===== src/rtl/hazard_scoreboard.sv =====
// hazard_scoreboard
// Stall/forward controller for the in-order MIPS pipeline. Every in-flight GPR
// producer is tracked in a STAGES-deep shift register (stage 1 = E, last = W).
// Each decode source operand gets a forward select or raises a stall. HI/LO
// readiness after mult/div is tracked with a saturating down-counter.
module hazard_scoreboard #(
  parameter int STAGES  = 3,
  parameter int NSRC    = 2,
  parameter int MUL_LAT = 5,
  parameter int DIV_LAT = 10,
  parameter int KEEP    = STAGES
) (
  input  logic                clk,
  input  logic                reset_n,
  input  logic                hold_i,
  input  logic                flush_i,
  input  logic                d_wr_i,
  input  logic [4:0]          d_dst_i,
  input  logic [2:0]          d_rdy_i,
  input  logic [NSRC*5-1:0]   d_src_i,
  input  logic [NSRC-1:0]     d_use_i,
  input  logic                d_hilo_i,
  input  logic                e_mul_i,
  input  logic                e_div_i,
  output logic                stall_o,
  output logic [NSRC*3-1:0]   fwd_sel_o,
  output logic                busy_o
);

  localparam int CW = $clog2(DIV_LAT + 1);

  logic            stageVld [1:STAGES];
  logic [4:0]      stageDst [1:STAGES];
  logic [2:0]      stageRdy [1:STAGES];
  logic [CW-1:0]   cnt;
  logic [NSRC-1:0] opStall;
  logic [4:0]      srcReg;
  logic            hiloStall;

  // Per-operand match: scan oldest to youngest so the youngest match overrides.
  // An entry whose rdy exceeds its stage index stalls; rdy > STAGES therefore
  // stalls until the entry retires and never forwards.
  always_comb begin
    opStall   = '0;
    fwd_sel_o = '0;
    srcReg    = '0;
    for (int j = 0; j < NSRC; j++) begin
      srcReg = d_src_i[5*j +: 5];
      for (int k = STAGES; k >= 1; k--) begin
        if (stageVld[k] && (stageDst[k] != 5'd0) && (stageDst[k] == srcReg) && d_use_i[j]) begin
          if (k >= int'(stageRdy[k])) begin
            fwd_sel_o[3*j +: 3] = 3'(k);
            opStall[j]          = 1'b0;
          end else begin
            fwd_sel_o[3*j +: 3] = 3'd0;
            opStall[j]          = 1'b1;
          end
        end
      end
    end
  end

  // HI/LO consumers wait for a running count or a mult/div currently in E.
  always_comb begin
    hiloStall = d_hilo_i & ((cnt != '0) | e_mul_i | e_div_i);
    stall_o   = (|opStall) | hiloStall;
    busy_o    = (cnt != '0);
  end

  // Producer shift register: hold freezes, flush drops the young stages.
  always_ff @(posedge clk or negedge reset_n) begin
    if (!reset_n) begin
      for (int k = 1; k <= STAGES; k++) begin
        stageVld[k] <= 1'b0;
        stageDst[k] <= 5'd0;
        stageRdy[k] <= 3'd0;
      end
    end else if (!hold_i) begin
      if (flush_i) begin
        stageVld[1] <= 1'b0;
        for (int k = 2; k <= STAGES; k++) begin
          stageVld[k] <= ((k - 1) >= KEEP) ? stageVld[k-1] : 1'b0;
        end
      end else begin
        stageVld[1] <= d_wr_i & ~stall_o & (d_dst_i != 5'd0);
        for (int k = 2; k <= STAGES; k++) begin
          stageVld[k] <= stageVld[k-1];
        end
      end
      stageDst[1] <= d_dst_i;
      stageRdy[1] <= d_rdy_i;
      for (int k = 2; k <= STAGES; k++) begin
        stageDst[k] <= stageDst[k-1];
        stageRdy[k] <= stageRdy[k-1];
      end
    end
  end

  // HI/LO busy countdown; div wins over mult, a new start overrides a running count.
  always_ff @(posedge clk or negedge reset_n) begin
    if (!reset_n) begin
      cnt <= '0;
    end else if (!hold_i) begin
      if (e_div_i) begin
        cnt <= CW'(DIV_LAT);
      end else if (e_mul_i) begin
        cnt <= CW'(MUL_LAT);
      end else if (cnt != '0) begin
        cnt <= cnt - CW'(1);
      end
    end
  end

endmodule


===== config.mk =====
export PLATFORM = asap7
export DESIGN_NAME = hazard_scoreboard
export DESIGN_NICKNAME = d
export VERILOG_FILES = /design/src/rtl/hazard_scoreboard.sv
export SDC_FILE = /design/constraint.sdc
export NUM_CORES = 1
export LEC_CHECK = 0
export BUFFER_PORTS_ARGS = -buffer_cell BUFx2_ASAP7_75t_R
export CORE_UTILIZATION = 40
export CORNER = TC
export DETAILED_ROUTE_END_ITERATION = 8
export PLACE_DENSITY = 0.59
export SETUP_SLACK_MARGIN = 40.0
export SLEW_MARGIN = 20
export SYNTH_ARGS = -nofsm -noshare
export SYNTH_HDL_FRONTEND = slang
export SYNTH_SLANG_ARGS = --single-unit

===== constraint.sdc =====
# times in ps, capacitances in fF
create_clock -name clk -period 372 [get_ports clk]
set_input_delay 37.2 -clock clk [delete_from_list [all_inputs] [get_ports clk]]
set_output_delay 37.2 -clock clk [all_outputs]
set_load 1 [all_outputs]

* Word-level counts from Yosys, hierarchy flattened
Index checks and enable logic that the tools add are counted.
** Storage, ports and cells
- Flip-flop bits (word level) :: 31
- Latch bits :: 0
- Memory bits (writable) :: 0
- ROM bits :: 0
- Input bits :: 28
- Output and inout bits :: 8
- Word-level logic and storage cells :: 73
- Memories :: 0
** Cells by class
- $add $sub $neg :: 1
- Multipliers :: 0
- Div/mod/pow operators :: 0
- Magnitude comparators :: 3
- Equality and inequality tests :: 6
- Shift operators :: 0
- Mux-type cells :: 22
- Bitwise gates (word level) :: 8
- Reductions and logical operators :: 23
** Operators by type and width (count)
- $eq 5x5->1 :: 6
- $reduce_bool 5->1 :: 4
- $mux 3 :: 6
- $logic_and 1x1->1 :: 15
- $mux 4 :: 3
- $mux 1 :: 10
- $ge 2x3->1 const A :: 2
- $mux 2 :: 3
- $reduce_bool 4->1 :: 1
- $sub 4x1->4 const B :: 1
- $and 1x1->1 :: 3
- $ge 1x3->1 const A :: 1
- $or 1x1->1 :: 3
- $reduce_bool 3->1 :: 1
- $not 1->1 :: 2
- $reduce_and 2->1 :: 1
- $reduce_or 2->1 :: 1

* Longest topological paths before layout
Gate-level depths: netlist of run 1.
- Depth after elaboration :: 13
- Gate-level depth with buffers :: 8

* Least setup slack after synthesis of run 1
OpenSTA, ideal clock, no wires.
- Path kind :: flip-flop to flip-flop
- Start :: register stageDst[8] (netlist bit)
- End :: register stageVld[2] (netlist bit)
- Library setup time :: 27.8 ps
- Arrival time :: 266.8 ps
- Setup slack :: 77.4 ps
- Stages on the path, launching flop included :: 8
- Buffers on the path :: 1
- Period minus slack after synthesis :: 294.6 ps
- Path through :: DFFASRHQNx1 XOR2x1 AND5x2 NAND3x2 AO211x2 AO222x2 BUFx6f OAI22x1
** Between the ends
- Word-level cells in the longest chain between the ends :: 12
- Elaborated cells on any way between the ends :: 18
** RTL lines
- from (decl) :: line 33 : logic [4:0] stageDst [1:STAGES];
- from (signal, indexed assignment) :: line 93 : stageDst[k] <= stageDst[k-1];
- $reduce_bool 5->1 :: line 50 : if (stageVld[k] && (stageDst[k] != 5'd0) && (stageDst[k] == srcReg) && d_use_i[j]) begin
- $logic_and 1x1->1 (3 in series) :: line 50
- $mux 1 (2 in series) :: line 50
- $reduce_or 2->1 * :: line 66 : stall_o = (|opStall) | hiloStall;
- $or 1x1->1 * :: line 66
- via stall_o :: line 25 : output logic stall_o,
- $not 1->1 * :: line 85 : stageVld[1] <= d_wr_i & ~stall_o & (d_dst_i != 5'd0);
- $and 1x1->1 * (2 in series) :: line 85
- $mux 3 * :: line 79 : if (flush_i) begin
- to (signal, indexed assignment) :: line 82 : stageVld[k] <= ((k - 1) >= KEEP) ? stageVld[k-1] : 1'b0;
- to (signal, indexed assignment) :: line 87 : stageVld[k] <= stageVld[k-1];
- to (decl) :: line 32 : logic stageVld [1:STAGES];
Mark *: on every way through the listed nets, which the timed path passes. The rest lies on a longest branch.
A chain may end at the register's enable or synchronous reset.

* Final worst setup path of run 1
- Start :: register stageDst[10] (netlist bit)
- End :: output port stall_o
** Between the ends
- Word-level cells in the longest chain between the ends :: 7
- Elaborated cells on any way between the ends :: 12
** RTL lines (line)
- $reduce_bool 5->1 :: 50
- $logic_and 1x1->1 (3 in series) :: 50
- $mux 1 :: 50
- $reduce_or 2->1 * :: 66
- $or 1x1->1 * :: 66
- to (decl) :: 25
Mark *: on every way between the ends. The rest lies on a longest branch, timed or not.

==> results of run 1 <==
cell usage in the layout (no fill, tap or decap), types with 7 or more instances in the layout:
cell,count
BUFx3,20
DFFASRHQNx1,29
AND4x1,7
AO21x1,12
AND2x2,18
NAND2x1,15
INVx1,17
BUFx2,36
TIEHIx1,29
NOR2x1,7
OA21x2,14
XOR2x1,16
how the worst max path moves through the flow:
stage / startpoint / endpoint / slack [ps] / cells past startpoint
after global placement: stageDst[8]$_DFFE_PN0N_ / stall_o / 63 / 6
after detailed placement: stageDst[8]$_DFFE_PN0N_ / stall_o / 62 / 6
after global routing: stageDst[2]$_DFFE_PN0N_ / stall_o / 6 / 6
after CTS: stageDst[10]$_DFFE_PN0N_ / stall_o / 13 / 6
after floorplan: stageDst[8]$_DFFE_PN0N_ / stageVld[2]$_DFFE_PN0N_ / 77 / 7
final: stageDst[10]$_DFFE_PN0N_ / stall_o / 14 / 6
power by group:
part	internal (mW)	leakage (nW)	total (mW)	switching [mW]
Sequential	0.0854	5.12	0.0992	0.0137
Combinational	0.0391	19.3	0.0741	0.0350
Clock	0.0374	1.06	0.0725	0.0352
Total	0.162	25.4	0.246	0.0839
sequential cells by signal, summed over array words and instances, names as in the netlist:
name / cells
stageDst: 15
stageRdy: 7
cnt: 4
stageVld: 3
cell families after synthesis:
family / after synthesis
XOR/XNOR: 22
AND/OR/NAND/NOR: 69
buffers and inverters: 29
flip-flops: 29
AO/OA/AOI/OAI: 49
other: 2
per-layer routing:
layer  GRT usage  share of wire
M2         0.169           0.41
M3         0.127           0.46
M5        0.0200          0.030
M7             0              0
M6             0              0
M4        0.0229          0.095
what timing repair did:
item,in CTS,in global routing
setup buffers,13,1
pin swaps,11,7
hold buffers,3,0
hold endpoints to repair,3,0
setup endpoints to repair,5,5
gates resized for setup,7,2
cell type report:
cell class | count | share of cell area
Tie cell | 31 | 0.0366
Clock buffer | 7 | 0.0209
Sequential cell | 29 | 0.297
Inverter | 18 | 0.0217
Timing Repair Buffer | 52 | 0.112
Multi-Input combinational cell | 140 | 0.461
Clock inverter | 1 | 0.00236
Tap cell | 62 | 0.0488
per-stage QoR:
stage	hold slack (ps)	cell area, sq um	cells
5_1_grt	0.729	37.0	340
2_1_floorplan	16.0	30.9	229
3_5_place_dp	58.9	34.4	315
6_report	3.99	37.0	340
3_3_place_gp	58.2	34.4	315
4_1_cts	3.16	36.8	339
worst max-delay path, stage by stage (launching register included):
cell	delay, ps
DFFASRHQNx1	88
AND5x2	50
NOR2x1	15
AND3x4	32
AO211x2	23
AO222x2	41
BUFx3	20
==> impl_metrics.env, run 1 <==
export IMPL_status="finished, final reports clean"
export IMPL_core_area_sq_um=71.9
export IMPL_critPathRequiredTime_ps=335
export IMPL_cp_max_fo=5
export IMPL_rr_startpoint="stageDst[10]$_DFFE_PN0N_"
export IMPL_routed_via_density=6.10
export IMPL_synth_area_per_cell_sq_um=0.148
export IMPL_io_pins=36
export IMPL_synth_seq_area_share=0.371
export IMPL_placement_io_buffers=33
export IMPL_holdPathStages=2
export IMPL_grt_pass1_vias=2019
export IMPL_cts_tree="done"
export IMPL_wl_m2_um=251
export IMPL_post_route_period_util=0.963
export IMPL_relSlewSlack=0.582
export IMPL_rows=31
export IMPL_synth_xor_area_frac=0.127
export IMPL_synth_compound_area_frac=0.192
export IMPL_netlist_area_sq_um=29.7
export IMPL_die_h_um=10.6
export IMPL_grt_pass1_wl_um=965
export IMPL_clkTransAtPathRegs_ps=29
export IMPL_die_area_sq_um=113
export IMPL_synthAdderAreaFrac=0
export IMPL_finalHoldViolCount=0
export IMPL_synth_comb_area_leader="simple AND/OR/NAND/NOR gates"
export IMPL_whs_endpoint="stageDst[12]$_DFFE_PN0N_"
export IMPL_syn_inst=200
export IMPL_overflow=0
export IMPL_diodes=0
export IMPL_endpoint_kind="output port"
export IMPL_post_synth_top_count_cell="DFFASRHQNx1"
export IMPL_crit_arrival_ps=321
export IMPL_ys_top_cells_by_area="DFFASRHQNx1 (37%), XOR2x1 (9.4%), AND2x2 (5.3%), OA21x2 (4.8%), NAND2x1 (4.7%)"
export IMPL_yosys_area_top_type="DFFASRHQNx1"
export IMPL_rsz0062_at_grt="yes"
export IMPL_fin_tns_setup_ps=0
export IMPL_setup_viol=0
export IMPL_fin_nets=305
export IMPL_layout_drive_gt1_share=0.414
export IMPL_synth_seq_cells=29
export IMPL_wl_per_cell_um=1.79
export IMPL_power_mw=0.246
export IMPL_multiInputGateArea_sq_um=17.1
export IMPL_period_minus_slack_ps=358
export IMPL_cp_start_kind="register"
export IMPL_initial_core_util=0.413
export IMPL_totalWireLength_um=608
export IMPL_routed_wl_m3_um=280
export IMPL_synth_common_cells="DFFASRHQNx1 (29), AND2x2 (18), INVx1 (18)"
export IMPL_wl_m4_um=58
export IMPL_drt_initial_drc_count=41
export IMPL_fmax_mhz=2790
export IMPL_yosysUniqueCellTypes=35
export IMPL_synth_async_reset_ratio=1.00
export IMPL_hold_path_class="primary input to register"
export IMPL_p_per_area_nw_per_um2=6640
export IMPL_hpwlAfterDp_um=468
export IMPL_yosys_warnings=1
export IMPL_ff2ff_path_depth=7
export IMPL_cts_buffers=5
export IMPL_vias=2075
export IMPL_critical_path_class="register to output port"
export IMPL_ir_drop_v=0.00164
export IMPL_synth_top_cell_area_share=0.371
export IMPL_min_delay_start="d_dst_i[2]"
export IMPL_grt_max_degree=30
export IMPL_syn_to_final_growth_pct=24.8
export IMPL_drv_slew=0
export IMPL_leakage_nw=25.4
export IMPL_routabilityCongestion=0.576
export IMPL_post_route_drc_count=0
export IMPL_ys_flop_type="DFFASRHQNx1"
export IMPL_first_pass_iters=3
export IMPL_cts_max_path_buffers=2
export IMPL_timing_final_ws_setup_ps=13.7
export IMPL_h_tree_depth=2
export IMPL_cts_root_buffer="BUFx2"
export IMPL_track_usage=0.0690
export IMPL_fin_util=0.515
export IMPL_skew_ps=4.71
export IMPL_clock_latency_ps=51
export IMPL_r2r_slack_ps=71
export IMPL_antenna_left=0
export IMPL_dp_slack_ps=61.6
export IMPL_synthSimpleGateAreaFrac=0.250
export IMPL_worst_pin_slew_ps=134
export IMPL_n_fill_cell=385
export IMPL_seq_area_sq_um=11.0
export IMPL_timing_rr_end="stageVld[2]$_DFFE_PN0N_"
export IMPL_clkSinkCount=29
export IMPL_drv_cap=0
export IMPL_die_w_um=10.6
Power figures use the tool's default switching activity.
==> run 2: changes to the inputs <==
--- a/config.mk
+++ b/config.mk
@@ -9,8 +9,6 @@
 export CORE_UTILIZATION = 40
 export CORNER = TC
 export DETAILED_ROUTE_END_ITERATION = 8
-export PLACE_DENSITY = 0.59
-export SETUP_SLACK_MARGIN = 40.0
 export SLEW_MARGIN = 20
 export SYNTH_ARGS = -nofsm -noshare
 export SYNTH_HDL_FRONTEND = slang
==> run 2 against run 1 <==
Sequential share of layout area rose by 0.75 points. Worst setup slack got worse by 3.8 ps. First-iteration DRC count up 7.3%. Die area stayed put. Combinational power decreased by 4.7%. Clock power down 17%. Design area fell by 2.5%. Global-route usage fell by 0.063 points. Sequential power about the same. Hold slack worse by 3.5 ps. Register-to-register slack worse by 7 ps. Non-clock buffer count fell by 5. Largest cell class unchanged. Largest power group unchanged.
==> impl_metrics.env, run 2 (synthesized netlist as in run 1, its figures left out) <==
export IMPL_multiInputGateArea_sq_um=16.9
export IMPL_timing_rr_end="stageVld[2]$_DFFE_PN0N_"
export IMPL_fmax_mhz=2760
export IMPL_worst_pin_slew_ps=136
export IMPL_r2r_slack_ps=64
export IMPL_wl_m4_um=41
export IMPL_finalHoldViolCount=0
export IMPL_cp_max_fo=5
export IMPL_skew_ps=5.00
export IMPL_grt_max_degree=35
export IMPL_core_area_sq_um=71.9
export IMPL_n_fill_cell=409
export IMPL_relSlewSlack=0.576
export IMPL_fin_nets=300
export IMPL_path_cells="XOR2x1 -> AND5x2 -> AND4x1 -> AO211x2 -> AO222x2 -> BUFx3"
export IMPL_placed_cells=315
export IMPL_p_per_area_nw_per_um2=6400
export IMPL_grt_pass1_wl_um=966
export IMPL_cp_slowest_cell="DFFASRHQNx1"
export IMPL_largest_register_ffs=15
export IMPL_max_stage_delay_ps=90
export IMPL_place_area_sq_um=34.4
export IMPL_hpwlAfterDp_um=463
export IMPL_endpoint_kind="output port"
export IMPL_design_area_sq_um=36.1
export IMPL_vias=2034
export IMPL_wl_per_cell_um=1.78
export IMPL_clock_latency_ps=51
export IMPL_fin_cells=335
export IMPL_diodes=0
export IMPL_reg_top3="stageDst (15), stageRdy (7), cnt (4)"
export IMPL_status="finished, final reports clean"
export IMPL_cts_buffers=5
export IMPL_fin_util=0.503
export IMPL_final_common_cell="BUFx2"
export IMPL_critPathRequiredTime_ps=335
export IMPL_leakage_nw=23.7
export IMPL_routabilityCongestion=0.552
export IMPL_hold_path_class="primary input to asynchronous set/reset pin"
export IMPL_h_tree_depth=2
export IMPL_initial_core_util=0.413
export IMPL_rsz0062_at_grt="no"
export IMPL_cp_start_kind="register"
export IMPL_ir_drop_v=0.00222
export IMPL_seq_area_sq_um=11.0
export IMPL_totalWireLength_um=596
export IMPL_routed_via_density=6.07
export IMPL_routed_wl_m3_um=284
export IMPL_crit_arrival_ps=325
export IMPL_overflow=0
export IMPL_drt_initial_drc_count=44
export IMPL_critical_path_class="register to output port"
export IMPL_die_area_sq_um=113
export IMPL_layout_common_cells="BUFx2 (43), DFFASRHQNx1 (29), TIEHIx1 (29)"
export IMPL_grt_pass1_vias=1979
export IMPL_period_minus_slack_ps=362
export IMPL_clkSinkCount=29
export IMPL_post_route_period_util=0.973
export IMPL_wl_m2_um=256
export IMPL_cts_root_buffer="BUFx2"
export IMPL_post_route_drc_count=0
export IMPL_cp_top_family="flip-flops"
export IMPL_largest_register="stageDst"
export IMPL_ff2ff_path_depth=7
export IMPL_cts_max_path_buffers=2
export IMPL_antenna_left=0
export IMPL_io_pins=36
export IMPL_setup_viol=0
export IMPL_die_h_um=10.6
export IMPL_track_usage=0.0684
export IMPL_rr_startpoint="stageDst[9]$_DFFE_PN0N_"
export IMPL_placement_io_buffers=33
export IMPL_first_pass_iters=2
export IMPL_clkTransAtPathRegs_ps=32
export IMPL_rows=31
export IMPL_layout_drive_gt1_share=0.388
export IMPL_syn_to_final_growth_pct=21.7
export IMPL_holdWs_ps=0.462
export IMPL_drv_slew=0
export IMPL_cts_tree="done"
export IMPL_path_buf_inv=1
export IMPL_fin_tns_setup_ps=0
export IMPL_drv_cap=0
export IMPL_die_w_um=10.6
==> run 2: timing repair <==
item,in CTS,in global routing
resized for setup,0,1
endpoints found under the hold margin,3,3
endpoints found under the setup margin,0,1
hold buffers,3,3
setup buffers,0,6
==> run 2: metal layers <==
layer  GRT usage  vias up  share of wire
M7             0        -              0
M1             -      777              -
M3         0.133       89           0.48
M4        0.0243       17          0.069
M2         0.160     1151           0.43
M5        0.0166        0          0.023
M6             0        0              0
==> run 2: layout make-up <==
type	instances	area share
clock inverters	2	0.00444
repair buffers	47	0.100
flip-flops and latches	29	0.304
tie cells	31	0.0375
clock buffers	6	0.0149
inverters	18	0.0218
well taps	62	0.0501
multi-input cells	140	0.467
==> run 2: worst max-delay path by stage <==
| stage | startpoint | to | slack, ps | cells after the start |
|---|---|---|---|---|
| detailed placement | stageDst[8]$_DFFE_PN0N_ | stall_o | 64 | 6 |
| CTS | stageDst[8]$_DFFE_PN0N_ | stall_o | 1 | 6 |
| global route | stageDst[9]$_DFFE_PN0N_ | stall_o | 0.2 | 6 |
| global placement | stageDst[8]$_DFFE_PN0N_ | stall_o | 62 | 6 |
| floorplan | stageDst[8]$_DFFE_PN0N_ | stageVld[2]$_DFFE_PN0N_ | 77 | 7 |
| finish | stageDst[8]$_DFFE_PN0N_ | stall_o | 10 | 6 |
==> run 2: power breakdown <==
group | leakage, nW | switching (mW) | internal (mW)
clock | 0.759 | 0.0351 | 0.0250
sequential | 5.12 | 0.0149 | 0.0854
combinational | 17.8 | 0.0330 | 0.0376
total | 23.7 | 0.0830 | 0.148
==> run 2: metrics by stage <==
step	worst slack, ps	power [mW]
3_3_place_gp	62.4	0.168
5_1_grt	0.192	0.240
4_1_cts	1.30	0.228
2_1_floorplan	77.4	0.154
3_5_place_dp	63.8	0.169
6_report	9.90	0.231
